[src/rtl/hex_display_scan_if.sv]
// Display bus between the counter datapath and the multiplexed 7-segment driver.
// The datapath side (master) supplies value/flag requests; the driver side (slave) returns pin levels.
interface hex_display_scan_if #(
    parameter int DIGITS = 4
);
    logic                  _enable;
    logic                  load;
    logic [4*DIGITS-1:0]   value_in;
    logic [DIGITS-1:0]     dp_in;
    logic [DIGITS-1:0]     blink_in;
    logic                  lzb_in;
    logic [6:0]            segments_out;
    logic                  dp_out;
    logic [DIGITS-1:0]     digit_sel_n;
    logic                  frame_tick;

    modport master (
        output _enable, load, value_in, dp_in, blink_in, lzb_in,
        input  segments_out, dp_out, digit_sel_n, frame_tick
    );

    modport slave (
        input  _enable, load, value_in, dp_in, blink_in, lzb_in,
        output segments_out, dp_out, digit_sel_n, frame_tick
    );
endinterface

[src/rtl/hex_display_scan.sv]
// Time-multiplexed common-anode hex display driver: round-robin digit scan,
// 0-F glyph decode, per-digit dp/blink, leading-zero blanking and anode dead time.
// New values are staged in pending registers and only made active at a frame boundary.
module hex_display_scan #(
    parameter int DIGITS      = 4,
    parameter int REFRESH_DIV = 50000,
    parameter int DEAD        = 2,
    parameter int BLINK_DIV   = 64
) (
    input  logic             clk,
    input  logic             reset,
    hex_display_scan_if.slave bus
);
    localparam int SLOT_W = $clog2(REFRESH_DIV);
    localparam int IDX_W  = (DIGITS > 1) ? $clog2(DIGITS) : 1;
    localparam int FRM_W  = (BLINK_DIV > 1) ? $clog2(BLINK_DIV) : 1;

    localparam logic [SLOT_W-1:0] SLOT_MAX = SLOT_W'(REFRESH_DIV - 1);
    localparam logic [SLOT_W-1:0] DEAD_V   = SLOT_W'(DEAD);
    localparam logic [IDX_W-1:0]  IDX_MAX  = IDX_W'(DIGITS - 1);
    localparam logic [FRM_W-1:0]  FRM_MAX  = FRM_W'(BLINK_DIV - 1);

    logic [SLOT_W-1:0]       r_slot_cnt;
    logic [IDX_W-1:0]        r_idx;
    logic [FRM_W-1:0]        r_frame_cnt;
    logic                    r_blink_ph;
    logic [4*DIGITS-1:0]     r_act_val, r_pend_val;
    logic [DIGITS-1:0]       r_act_dp,  r_pend_dp;
    logic [DIGITS-1:0]       r_act_blk, r_pend_blk;
    logic                    r_pend_flag;
    logic [6:0]              r_seg;
    logic                    r_dp;
    logic [DIGITS-1:0]       r_sel_n;
    logic                    r_frame_tick;

    logic                    w_slot_wrap;
    logic                    w_frame_end;
    logic [3:0]              w_nib;
    logic                    w_dp_req;
    logic                    w_blk_req;
    logic                    w_lz;
    logic [DIGITS:0]         w_zero_from;
    logic                    w_blank_blink;
    logic                    w_blank;
    logic [DIGITS-1:0]       w_sel_n;

    function automatic logic [6:0] f_glyph(input logic [3:0] n);
        case (n)
            4'h0: f_glyph = 7'h01;  4'h1: f_glyph = 7'h4F;
            4'h2: f_glyph = 7'h12;  4'h3: f_glyph = 7'h06;
            4'h4: f_glyph = 7'h4C;  4'h5: f_glyph = 7'h24;
            4'h6: f_glyph = 7'h20;  4'h7: f_glyph = 7'h0F;
            4'h8: f_glyph = 7'h00;  4'h9: f_glyph = 7'h04;
            4'hA: f_glyph = 7'h08;  4'hB: f_glyph = 7'h60;
            4'hC: f_glyph = 7'h31;  4'hD: f_glyph = 7'h42;
            4'hE: f_glyph = 7'h30;  default: f_glyph = 7'h38;
        endcase
    endfunction

    assign w_slot_wrap = (r_slot_cnt == SLOT_MAX);
    assign w_frame_end = w_slot_wrap && (r_idx == IDX_MAX);

    // Select the current digit's fields and find whether it sits in the run of leading zeros
    always_comb begin
        w_nib       = 4'h0;
        w_dp_req    = 1'b0;
        w_blk_req   = 1'b0;
        w_lz        = 1'b0;
        w_zero_from = '0;
        w_sel_n     = '1;
        w_zero_from[DIGITS] = 1'b1;
        for (int k = DIGITS - 1; k >= 0; k--)
            w_zero_from[k] = w_zero_from[k+1] & (r_act_val[4*k +: 4] == 4'h0);
        for (int k = 0; k < DIGITS; k++) begin
            if (r_idx == IDX_W'(k)) begin
                w_nib     = r_act_val[4*k +: 4];
                w_dp_req  = r_act_dp[k];
                w_blk_req = r_act_blk[k];
                w_lz      = (k != 0) && w_zero_from[k];
                if (r_slot_cnt >= DEAD_V)
                    w_sel_n[k] = 1'b0;
            end
        end
        w_blank_blink = r_blink_ph & w_blk_req;
        w_blank       = w_blank_blink | (bus.lzb_in & w_lz);
    end

    // Slot/digit/frame/blink counters
    always_ff @(posedge clk) begin
        if (reset) begin
            r_slot_cnt  <= '0;
            r_idx       <= '0;
            r_frame_cnt <= '0;
            r_blink_ph  <= 1'b0;
        end else begin
            r_slot_cnt <= w_slot_wrap ? '0 : r_slot_cnt + 1'b1;
            if (w_slot_wrap)
                r_idx <= (r_idx == IDX_MAX) ? '0 : r_idx + 1'b1;
            if (w_frame_end) begin
                if (r_frame_cnt == FRM_MAX) begin
                    r_frame_cnt <= '0;
                    r_blink_ph  <= ~r_blink_ph;
                end else begin
                    r_frame_cnt <= r_frame_cnt + 1'b1;
                end
            end
        end
    end

    // Pending/active double buffer; a load on the boundary cycle waits for the next boundary
    always_ff @(posedge clk) begin
        if (reset) begin
            r_act_val   <= '0;
            r_act_dp    <= '0;
            r_act_blk   <= '0;
            r_pend_val  <= '0;
            r_pend_dp   <= '0;
            r_pend_blk  <= '0;
            r_pend_flag <= 1'b0;
        end else begin
            if (w_frame_end && r_pend_flag) begin
                r_act_val   <= r_pend_val;
                r_act_dp    <= r_pend_dp;
                r_act_blk   <= r_pend_blk;
                r_pend_flag <= 1'b0;
            end
            if (bus.load) begin
                r_pend_val  <= bus.value_in;
                r_pend_dp   <= bus.dp_in;
                r_pend_blk  <= bus.blink_in;
                r_pend_flag <= 1'b1;
            end
        end
    end

    // Registered pin drive; disable only darkens the pins, scanning continues underneath
    always_ff @(posedge clk) begin
        if (reset) begin
            r_seg        <= 7'h7F;
            r_dp         <= 1'b1;
            r_sel_n      <= '1;
            r_frame_tick <= 1'b0;
        end else begin
            r_frame_tick <= w_frame_end;
            if (bus._enable) begin
                r_seg   <= 7'h7F;
                r_dp    <= 1'b1;
                r_sel_n <= '1;
            end else begin
                r_seg   <= w_blank ? 7'h7F : f_glyph(w_nib);
                r_dp    <= w_blank_blink ? 1'b1 : ~w_dp_req;
                r_sel_n <= w_sel_n;
            end
        end
    end

    assign bus.segments_out = r_seg;
    assign bus.dp_out       = r_dp;
    assign bus.digit_sel_n  = r_sel_n;
    assign bus.frame_tick   = r_frame_tick;
endmodule
[src/flat_wrapper.sv]
// flat-port wrapper written by rule: the top's interface ports become plain ports
module hex_display_scan_flat 
#(
    parameter int DIGITS      = 4,
    parameter int REFRESH_DIV = 50000,
    parameter int DEAD        = 2,
    parameter int BLINK_DIV   = 64
)
  (clk, reset, bus__enable, bus_load, bus_value_in, bus_dp_in, bus_blink_in, bus_lzb_in, bus_segments_out, bus_dp_out, bus_digit_sel_n, bus_frame_tick);
  hex_display_scan_if #(.DIGITS(DIGITS)) bus_i ();
  input  logic clk;
  input  logic reset;
  input wire logic [$bits(bus_i._enable)-1:0] bus__enable;
  input wire logic [$bits(bus_i.load)-1:0] bus_load;
  input wire logic [$bits(bus_i.value_in)-1:0] bus_value_in;
  input wire logic [$bits(bus_i.dp_in)-1:0] bus_dp_in;
  input wire logic [$bits(bus_i.blink_in)-1:0] bus_blink_in;
  input wire logic [$bits(bus_i.lzb_in)-1:0] bus_lzb_in;
  output wire logic [$bits(bus_i.segments_out)-1:0] bus_segments_out;
  output wire logic [$bits(bus_i.dp_out)-1:0] bus_dp_out;
  output wire logic [$bits(bus_i.digit_sel_n)-1:0] bus_digit_sel_n;
  output wire logic [$bits(bus_i.frame_tick)-1:0] bus_frame_tick;
  assign bus_i._enable = bus__enable;
  assign bus_i.load = bus_load;
  assign bus_i.value_in = bus_value_in;
  assign bus_i.dp_in = bus_dp_in;
  assign bus_i.blink_in = bus_blink_in;
  assign bus_i.lzb_in = bus_lzb_in;
  assign bus_segments_out = bus_i.segments_out;
  assign bus_dp_out = bus_i.dp_out;
  assign bus_digit_sel_n = bus_i.digit_sel_n;
  assign bus_frame_tick = bus_i.frame_tick;
  hex_display_scan #(.DIGITS(DIGITS), .REFRESH_DIV(REFRESH_DIV), .DEAD(DEAD), .BLINK_DIV(BLINK_DIV)) u_core (.clk(clk), .reset(reset), .bus(bus_i));
endmodule
[config.mk]
export PLATFORM = ihp-sg13g2
export DESIGN_NAME = hex_display_scan_flat
export DESIGN_NICKNAME = d
export VERILOG_FILES = /design/src/rtl/hex_display_scan_if.sv /design/src/rtl/hex_display_scan.sv /design/src/flat_wrapper.sv
export SDC_FILE = /design/constraint.sdc
export NUM_CORES = 1
export LEC_CHECK = 0
export ABC_AREA = 1
export BUFFER_PORTS_ARGS = -buffer_cell sg13g2_buf_2
export CORE_ASPECT_RATIO = 0.6
export CORE_MARGIN = 24
export CORE_UTILIZATION = 58
export DETAILED_ROUTE_END_ITERATION = 8
export GPL_ROUTABILITY_DRIVEN = 0
export PLACE_DENSITY = 0.81
export SYNTH_ARGS = -nofsm -noshare
export SYNTH_HDL_FRONTEND = slang
export SYNTH_SLANG_ARGS = --single-unit
[constraint.sdc]
create_clock -name clk -period 1.8 [get_ports clk]
set_input_delay 0.18 -clock clk [delete_from_list [all_inputs] [get_ports clk]]
set_output_delay 0.18 -clock clk [all_outputs]
set_load 0.01 [all_outputs]
==> reports/metrics.json, run 1 <==
{
  "pwr": {
    "totalPowerFinal_mw": 4.74,
    "irDropWorstVdd_uv": 8400,
    "power_density_nw_per_um2": 522,
    "power.static_leakage_nw": 236
  },
  "critical_path": {
    "timing.rr.start": "u_core.r_slot_cnt[0]",
    "critical_path.max_fanout": 8,
    "crit_start": "u_core.r_slot_cnt[0]",
    "required_ns": 1.97,
    "slack_of_the_worst_reg_to_reg_path_ns": 0.15,
    "setup.worst_path.class": "reg2reg",
    "worst-r2r-cell-count": 11,
    "startpoint_type": "flop",
    "worst_ep_arrival_time_ns": 1.82,
    "crit_end": "u_core.r_act_blk[0]",
    "setup.worst_path.end_class": "flop",
    "crit-reg2reg-capture": "u_core.r_act_blk[0]"
  },
  "global_routing": {
    "antenna_found_initial": 0,
    "grt_max_degree": 17,
    "grt_first_pass_wirelength_mm": 19.6,
    "globalRoute.totalOverflow": 0,
    "global_route.usage.total": 0.0660,
    "grt_pass1_vias": 3427
  },
  "finish": {
    "layout-area-overhead-vs-synth_pct": 25.7,
    "nNetsFinal": 635,
    "num_antenna_cells": 0,
    "multi_input_comb_area_um2": 2340,
    "layout-drive-gt1-share": 0.109,
    "fin_util": 0.760,
    "fin_cells": 613,
    "ff_latch_area_um2": 4260,
    "layout.filler_cells": 507
  },
  "timing": {
    "report.final.hold_viol_count": 0,
    "grt_setup_unrepaired": "false",
    "worst_slew_margin_rel": 0.883,
    "post-route-worst-setup-slack_ns": 0.149,
    "final.setup_skew_ns": 0.00378,
    "worstMarginPinSlew_ns": 0.294,
    "fin_setup_tns_ns": 0,
    "drv_fanout": 1,
    "finalCriticalPeriod_ns": 1.65,
    "max_freq_mhz": 606,
    "layout_worst_path_cycle_share": 0.917,
    "setup_viol_count_final": 0,
    "slew_viol_final": 0
  },
  "yosys": {
    "synth_area_um2": 7210,
    "yosys.cell_types.count": 25,
    "post_synthesis_instance_total": 449,
    "synth_largest_type_area_fraction": 0.591,
    "yosys-top-cells-area": "dfrbpq_1, a21oi_1, o21ai_1, inv_1, nor2_1",
    "synth_common_cells": "dfrbpq_1, inv_1, a21oi_1",
    "yosys_warnings": 1,
    "yosys.area.top_type": "dfrbpq_1",
    "synth.ff_latch_count": 87,
    "yosys.cell_count.top_type": "dfrbpq_1",
    "ys.flop_type": "dfrbpq_1",
    "avgSynthCellArea_um2": 16.1,
    "ys_seq_area_frac": 0.591
  },
  "route": {
    "ant_nets": 0,
    "drt-initial-drc-count": 131,
    "wl_mm": 12.2,
    "route.detailed.drc": 0,
    "viasPerCell": 5.35,
    "routed_wire_length_per_instance_um": 19.8,
    "drt_pass_1_iters": 4,
    "vias": 3277
  },
  "floorplanning": {
    "core_region_area_um2": 11900,
    "die_ar_um2": 25800,
    "floorplan.die.height_um": 134,
    "design.portCount": 42,
    "tap-cell-count": 0,
    "rows": 22,
    "initial_core_util": 0.604,
    "die_x_um": 192
  },
  "place": {
    "detailedPlace.worstSlack_ns": 0.0728,
    "place.port_buffers": 41,
    "post-place-cells": 585,
    "hpwl_reported_at_the_end_of_detailed_placement_mm": 9.39
  },
  "clocking": {
    "worstSkewPairLatency_ns": 0.29,
    "cts.hold.buffers_added": 0,
    "htreeDepth": 4,
    "ctsRootBufferMaster": "buf_8",
    "clock_buffer_count_from_cts": 17,
    "count_of_clock_tree_sinks": 87,
    "tritoncts": "built",
    "clkTransAtPathRegs_ns": 0.03,
    "cts_max_path_buffers": 2
  },
  "run_status": {
    "status": "complete, but fails checks",
    "violations": "max-fanout violations"
  },
  "run": {
    "timing.max_cap.violations": 0
  },
  "min_path": {
    "hold_class": "in2reg"
  }
}
-- through the flow --
step	hold WS (ns)	cell area, um^2
global route	0.0440	9070
global placement	0.270	8250
finish	0.0547	9070
floorplan	0.259	7840
detailed placement	0.281	8250
CTS	0.0417	9050
-- sequential cells by signal (all words and copies together) (netlist names) --
register	flops
u_core.r_frame_cnt	6
u_core.bus.dp_out	1
u_core.bus.digit_sel_n	4
u_core.r_act_blk	4
u_core.r_pend_blk	4
u_core.bus.segments_out	7
u_core.r_idx	2
u_core.r_pend_dp	4
u_core.bus.frame_tick	1
u_core.r_blink_ph	1
u_core.r_act_val	16
u_core.r_pend_val	16
u_core.r_act_dp	4
u_core.r_slot_cnt	16
u_core.r_pend_flag	1
-- cell families (layout without fill, tap and decap cells) --
| family | count (synthesis) | in the layout | synth area share |
|---|---|---|---|
| buffers and inverters | 101 | 179 | 0.0845 |
| AND/OR/NAND/NOR | 135 | 135 | 0.163 |
| flip-flops | 87 | 87 | 0.591 |
| XOR/XNOR | 2 | 2 | 0.00402 |
| other | 1 | 87 | 0.00101 |
| AO/OA/AOI/OAI | 123 | 123 | 0.157 |
-- worst max-delay path: stages, from the launching register on --
cell,delay (ns)
dfrbpq_1,0.21
nand2_2,0.08
nor3_2,0.14
inv_1,0.10
nor4_2,0.21
nand2_2,0.12
inv_1,0.11
nand2_2,0.13
buf_1,0.17
buf_1,0.11
o21ai_1,0.10
a21oi_1,0.05
-- timing repair --
| action | CTS | global route |
|---|---|---|
| gates resized for setup | 0 | 1 |
| setup buffers | 0 | 2 |
| endpoints found under the setup margin | 0 | 23 |
| endpoints found under the hold margin | 0 | 0 |
-- per-layer routing --
layer | global-route usage | up-vias | wire length [um]
Metal5 | 0 | - | 0
Metal3 | 0.121 | 36 | 6210
Metal4 | 0 | 0 | 85
Metal1 | - | 1781 | -
Metal2 | 0.145 | 1460 | 5860
-- power breakdown --
part / internal [mW] / switching, mW
clock network: 1.34 / 0.602
logic: 0.0455 / 0.0847
registers: 2.64 / 0.0189
total: 4.03 / 0.706
-- layout make-up --
cell class                      count  area share
Inverter                           82      0.0492
Clock inverter                      9     0.00540
Sequential cell                    87       0.470
Timing Repair Buffer               71      0.0650
Clock buffer                       17      0.0826
Tie cell                           87      0.0696
Multi-Input combinational cell    260       0.258
-- placed cells by master, fill, tap and decap left out, types with 4 or more instances in the layout --
master,count
inv_1,91
dfrbpq_1,87
tiehi,87
a21oi_1,58
o21ai_1,57
nor2_1,43
buf_2,41
buf_1,30
nand2_1,27
nor3_1,22
buf_16,16
nand3_1,11
a22oi_1,7
nand4_1,6
nor2b_1,5
nand2_2,4
nor3_2,4
-- worst min path at each step --
stage | from | endpoint | slack [ns] | cells past startpoint
after floorplan | u_core.r_slot_cnt[0] | u_core.r_slot_cnt[0] | 0.26 | 1
after global placement | u_core.r_slot_cnt[0] | u_core.r_slot_cnt[0] | 0.27 | 1
after detailed placement | u_core.r_act_dp[0] | u_core.r_act_dp[0] | 0.28 | 2
after CTS | bus_blink_in[0] | u_core.r_pend_blk[0] | 0.04 | 3
after global routing | bus_dp_in[0] | u_core.r_pend_dp[0] | 0.04 | 3
final | bus_dp_in[2] | u_core.r_pend_dp[2] | 0.05 | 3
No activity file was read; power rests on OpenSTA's default activity.
==> run 2, diff against run 1 <==
- CORE_MARGIN: 24 -> default
==> reports/metrics.json, run 2 (synthesized netlist as in run 1, its figures left out) <==
{
  "run_status": {
    "status": "complete, but fails checks",
    "violations": "max-fanout violations"
  },
  "clocking": {
    "cts.hold.buffers_added": {"value": 0, "change": "unchanged"},
    "cts_max_path_buffers": {"value": 2, "change": "unchanged"},
    "ctsRootBufferMaster": "buf_8",
    "count_of_clock_tree_sinks": {"value": 87, "change": "unchanged"},
    "worstSkewPairLatency": {"value": 0.30, "unit": "ns", "change": "about the same"},
    "cts_resized": {"value": 0, "change": "unchanged"},
    "tritoncts": "built",
    "htreeDepth": {"value": 4, "change": "unchanged"},
    "clkTransAtPathRegs": {"value": 0.03, "unit": "ns", "change": "about the same"},
    "clock_buffer_count_from_cts": {"value": 17, "change": "unchanged"},
    "post_cts.repair.setup_buffers": {"value": 0, "change": "unchanged"}
  },
  "finish": {
    "reg.largest.list": "u_core.r_act_val x16, u_core.r_pend_val x16, u_core.r_slot_cnt x16",
    "layout.cells.most_common": "inv_1",
    "layout-drive-gt1-share": {"value": 0.109, "change": "+0.000179"},
    "layout-area-overhead-vs-synth": {"value": 25.6, "unit": "%", "change": "about the same"},
    "postLayoutCellArea": {"value": 9060, "unit": "um^2", "change": "about the same"},
    "layout.filler_cells": {"value": 525, "change": "+3.6%"},
    "fin_cells": {"value": 612, "change": "-0.16%"},
    "nNetsFinal": {"value": 634, "change": "-0.16%"},
    "num_antenna_cells": {"value": 0, "change": "unchanged"},
    "most-common-layout-cells": "inv_1, dfrbpq_1, tiehi"
  },
  "timing": {
    "setup_viol_count_final": {"value": 0, "change": "unchanged"},
    "post-route-worst-setup-slack": {"value": 0.196, "unit": "ns", "change": "+0.0474 ns"},
    "max_freq": {"value": 624, "unit": "MHz", "change": "+3.0%"},
    "worst_slew_margin_rel": {"value": 0.879, "change": "-0.00405"},
    "final.setup_skew": {"value": 0.0144, "unit": "ns", "change": "+0.0106 ns"},
    "layout_worst_path_cycle_share": {"value": 0.891, "change": "-0.0263"},
    "fin_setup_tns": {"value": 0, "unit": "ns", "change": "unchanged"},
    "slew_viol_final": {"value": 0, "change": "unchanged"},
    "worstMarginPinSlew": {"value": 0.304, "unit": "ns", "change": "+0.0102 ns"},
    "report.final.hold_viol_count": {"value": 0, "change": "unchanged"},
    "grt_setup_unrepaired": "false",
    "drv_fanout": {"value": 1, "change": "unchanged"},
    "finalCriticalPeriod": {"value": 1.60, "unit": "ns", "change": "-0.0474 ns"}
  },
  "place": {
    "hpwl_reported_at_the_end_of_detailed_placement": {"value": 9.41, "unit": "mm", "change": "+0.23%"},
    "post-place-cells": {"value": 586, "change": "+0.17%"},
    "place.port_buffers": {"value": 41, "change": "unchanged"},
    "detailedPlace.worstSlack": {"value": 0.140, "unit": "ns", "change": "+0.0669 ns"},
    "placedInstanceArea": {"value": 8260, "unit": "um^2", "change": "about the same"}
  },
  "critical_path": {
    "critical_path.max_fanout": {"value": 8, "change": "unchanged"},
    "required": {"value": 1.96, "unit": "ns", "change": "about the same"},
    "setup.worst_path.class": "reg2reg",
    "setup.worst_path.end_class": "flop",
    "startpoint_type": "flop",
    "worst_ep_arrival_time": {"value": 1.76, "unit": "ns", "change": "-0.06 ns"}
  },
  "floorplanning": {
    "die_x": {"value": 179, "unit": "um", "change": "-6.8%"},
    "initial_core_util": {"value": 0.604, "change": "unchanged"},
    "design.portCount": {"value": 42, "change": "unchanged"},
    "rows": {"value": 22, "change": "unchanged"},
    "tap-cell-count": {"value": 0, "change": "unchanged"},
    "floorplan.die.height": {"value": 121, "unit": "um", "change": "-9.7%"},
    "die_ar": {"value": 21700, "unit": "um^2", "change": "-16%"},
    "core_region_area": {"value": 11900, "unit": "um^2", "change": "unchanged"}
  },
  "min_path": {
    "hold_class": "in2reg"
  },
  "route": {
    "drt_pass_1_iters": {"value": 4, "change": "unchanged"},
    "viasPerCell": {"value": 5.29, "change": "-1.1%"},
    "wl": {"value": 12.4, "unit": "mm", "change": "+1.6%"},
    "drt-initial-drc-count": {"value": 136, "change": "+3.8%"},
    "ant_nets": {"value": 0, "change": "unchanged"},
    "vias": {"value": 3236, "change": "-1.3%"},
    "routed_wire_length_per_instance": {"value": 20.2, "unit": "um", "change": "+1.8%"},
    "route.detailed.drc": {"value": 0, "change": "unchanged"}
  },
  "global_routing": {
    "grt_max_degree": {"value": 17, "change": "unchanged"},
    "grt_pass1_vias": {"value": 3470, "change": "+1.3%"},
    "grt_first_pass_wirelength": {"value": 20.3, "unit": "mm", "change": "+3.9%"},
    "globalRoute.totalOverflow": {"value": 0, "change": "unchanged"},
    "global_route.usage.total": {"value": 0.0828, "change": "+0.0169"},
    "antenna_found_initial": {"value": 0, "change": "unchanged"}
  },
  "pwr": {
    "irDropWorstVdd": {"value": 5690, "unit": "uV", "change": "-32%"},
    "power_density": {"value": 522, "unit": "nW/um^2", "change": "about the same"},
    "totalPowerFinal": {"value": 4.73, "unit": "mW", "change": "about the same"},
    "power.static_leakage": {"value": 235, "unit": "nW", "change": "-0.55%"}
  },
  "run": {
    "timing.max_cap.violations": {"value": 0, "change": "unchanged"}
  }
}
==> run 2: cell count changes in the layout (fill, tap and decap cells not counted) <==
cell,delta
buf_1,-1
==> run 2: final timing paths <==
path / startpoint / end / slack, ns / cells after the start
min reg2reg: u_core.r_frame_cnt[4] / u_core.r_frame_cnt[4] / 0.29 / 2
min: bus_value_in[0] / u_core.r_pend_val[0] / 0.04 / 3
max reg2reg: u_core.r_slot_cnt[2] / u_core.r_act_val[13] / 0.20 / 10
max: u_core.r_slot_cnt[2] / u_core.r_act_val[13] / 0.20 / 10
==> run 2: critical path, stage by stage (launching register included) <==
cell	delay (ns)
dfrbpq_1	0.19
inv_1	0.08
nor3_2	0.15
inv_1	0.08
nor4_2	0.22
nand2_2	0.11
inv_1	0.10
nand2_2	0.14
buf_1	0.19
o21ai_1	0.14
a21oi_1	0.06
==> run 2: final cells by class <==
| type | count | area [um^2] | share of cell area |
|---|---|---|---|
| multi-input cells | 260 | 2340 | 0.258 |
| inverters | 82 | 446 | 0.0493 |
| clock inverters | 9 | 49.0 | 0.00541 |
| flip-flops and latches | 87 | 4260 | 0.470 |
| clock buffers | 17 | 749 | 0.0827 |
| tie cells | 87 | 631 | 0.0697 |
| repair buffers | 70 | 582 | 0.0643 |
==> run 2: per-stage QoR <==
stage,util,hold WS [ns]
global placement,0.692,0.271
floorplan,-,0.259
global route,0.759,0.0144
detailed placement,0.692,0.279
finish,0.759,0.0423
CTS,0.759,0.0298
==> run 2: where the power goes <==
group | total (mW) | internal [mW] | switching [mW]
Combinational | 0.133 | 0.0467 | 0.0861
Clock | 1.94 | 1.34 | 0.596
Sequential | 2.66 | 2.64 | 0.0195
==> run 2: per-layer routing <==
layer   share of wire  up-vias  wire length, um  global-route usage
Metal3           0.49       54             6030               0.142
Metal2           0.49     1412             6080               0.195
Metal5              0        -                0                   0
Metal1              -     1770                -                   -
Metal4          0.020        0              246            0.000428
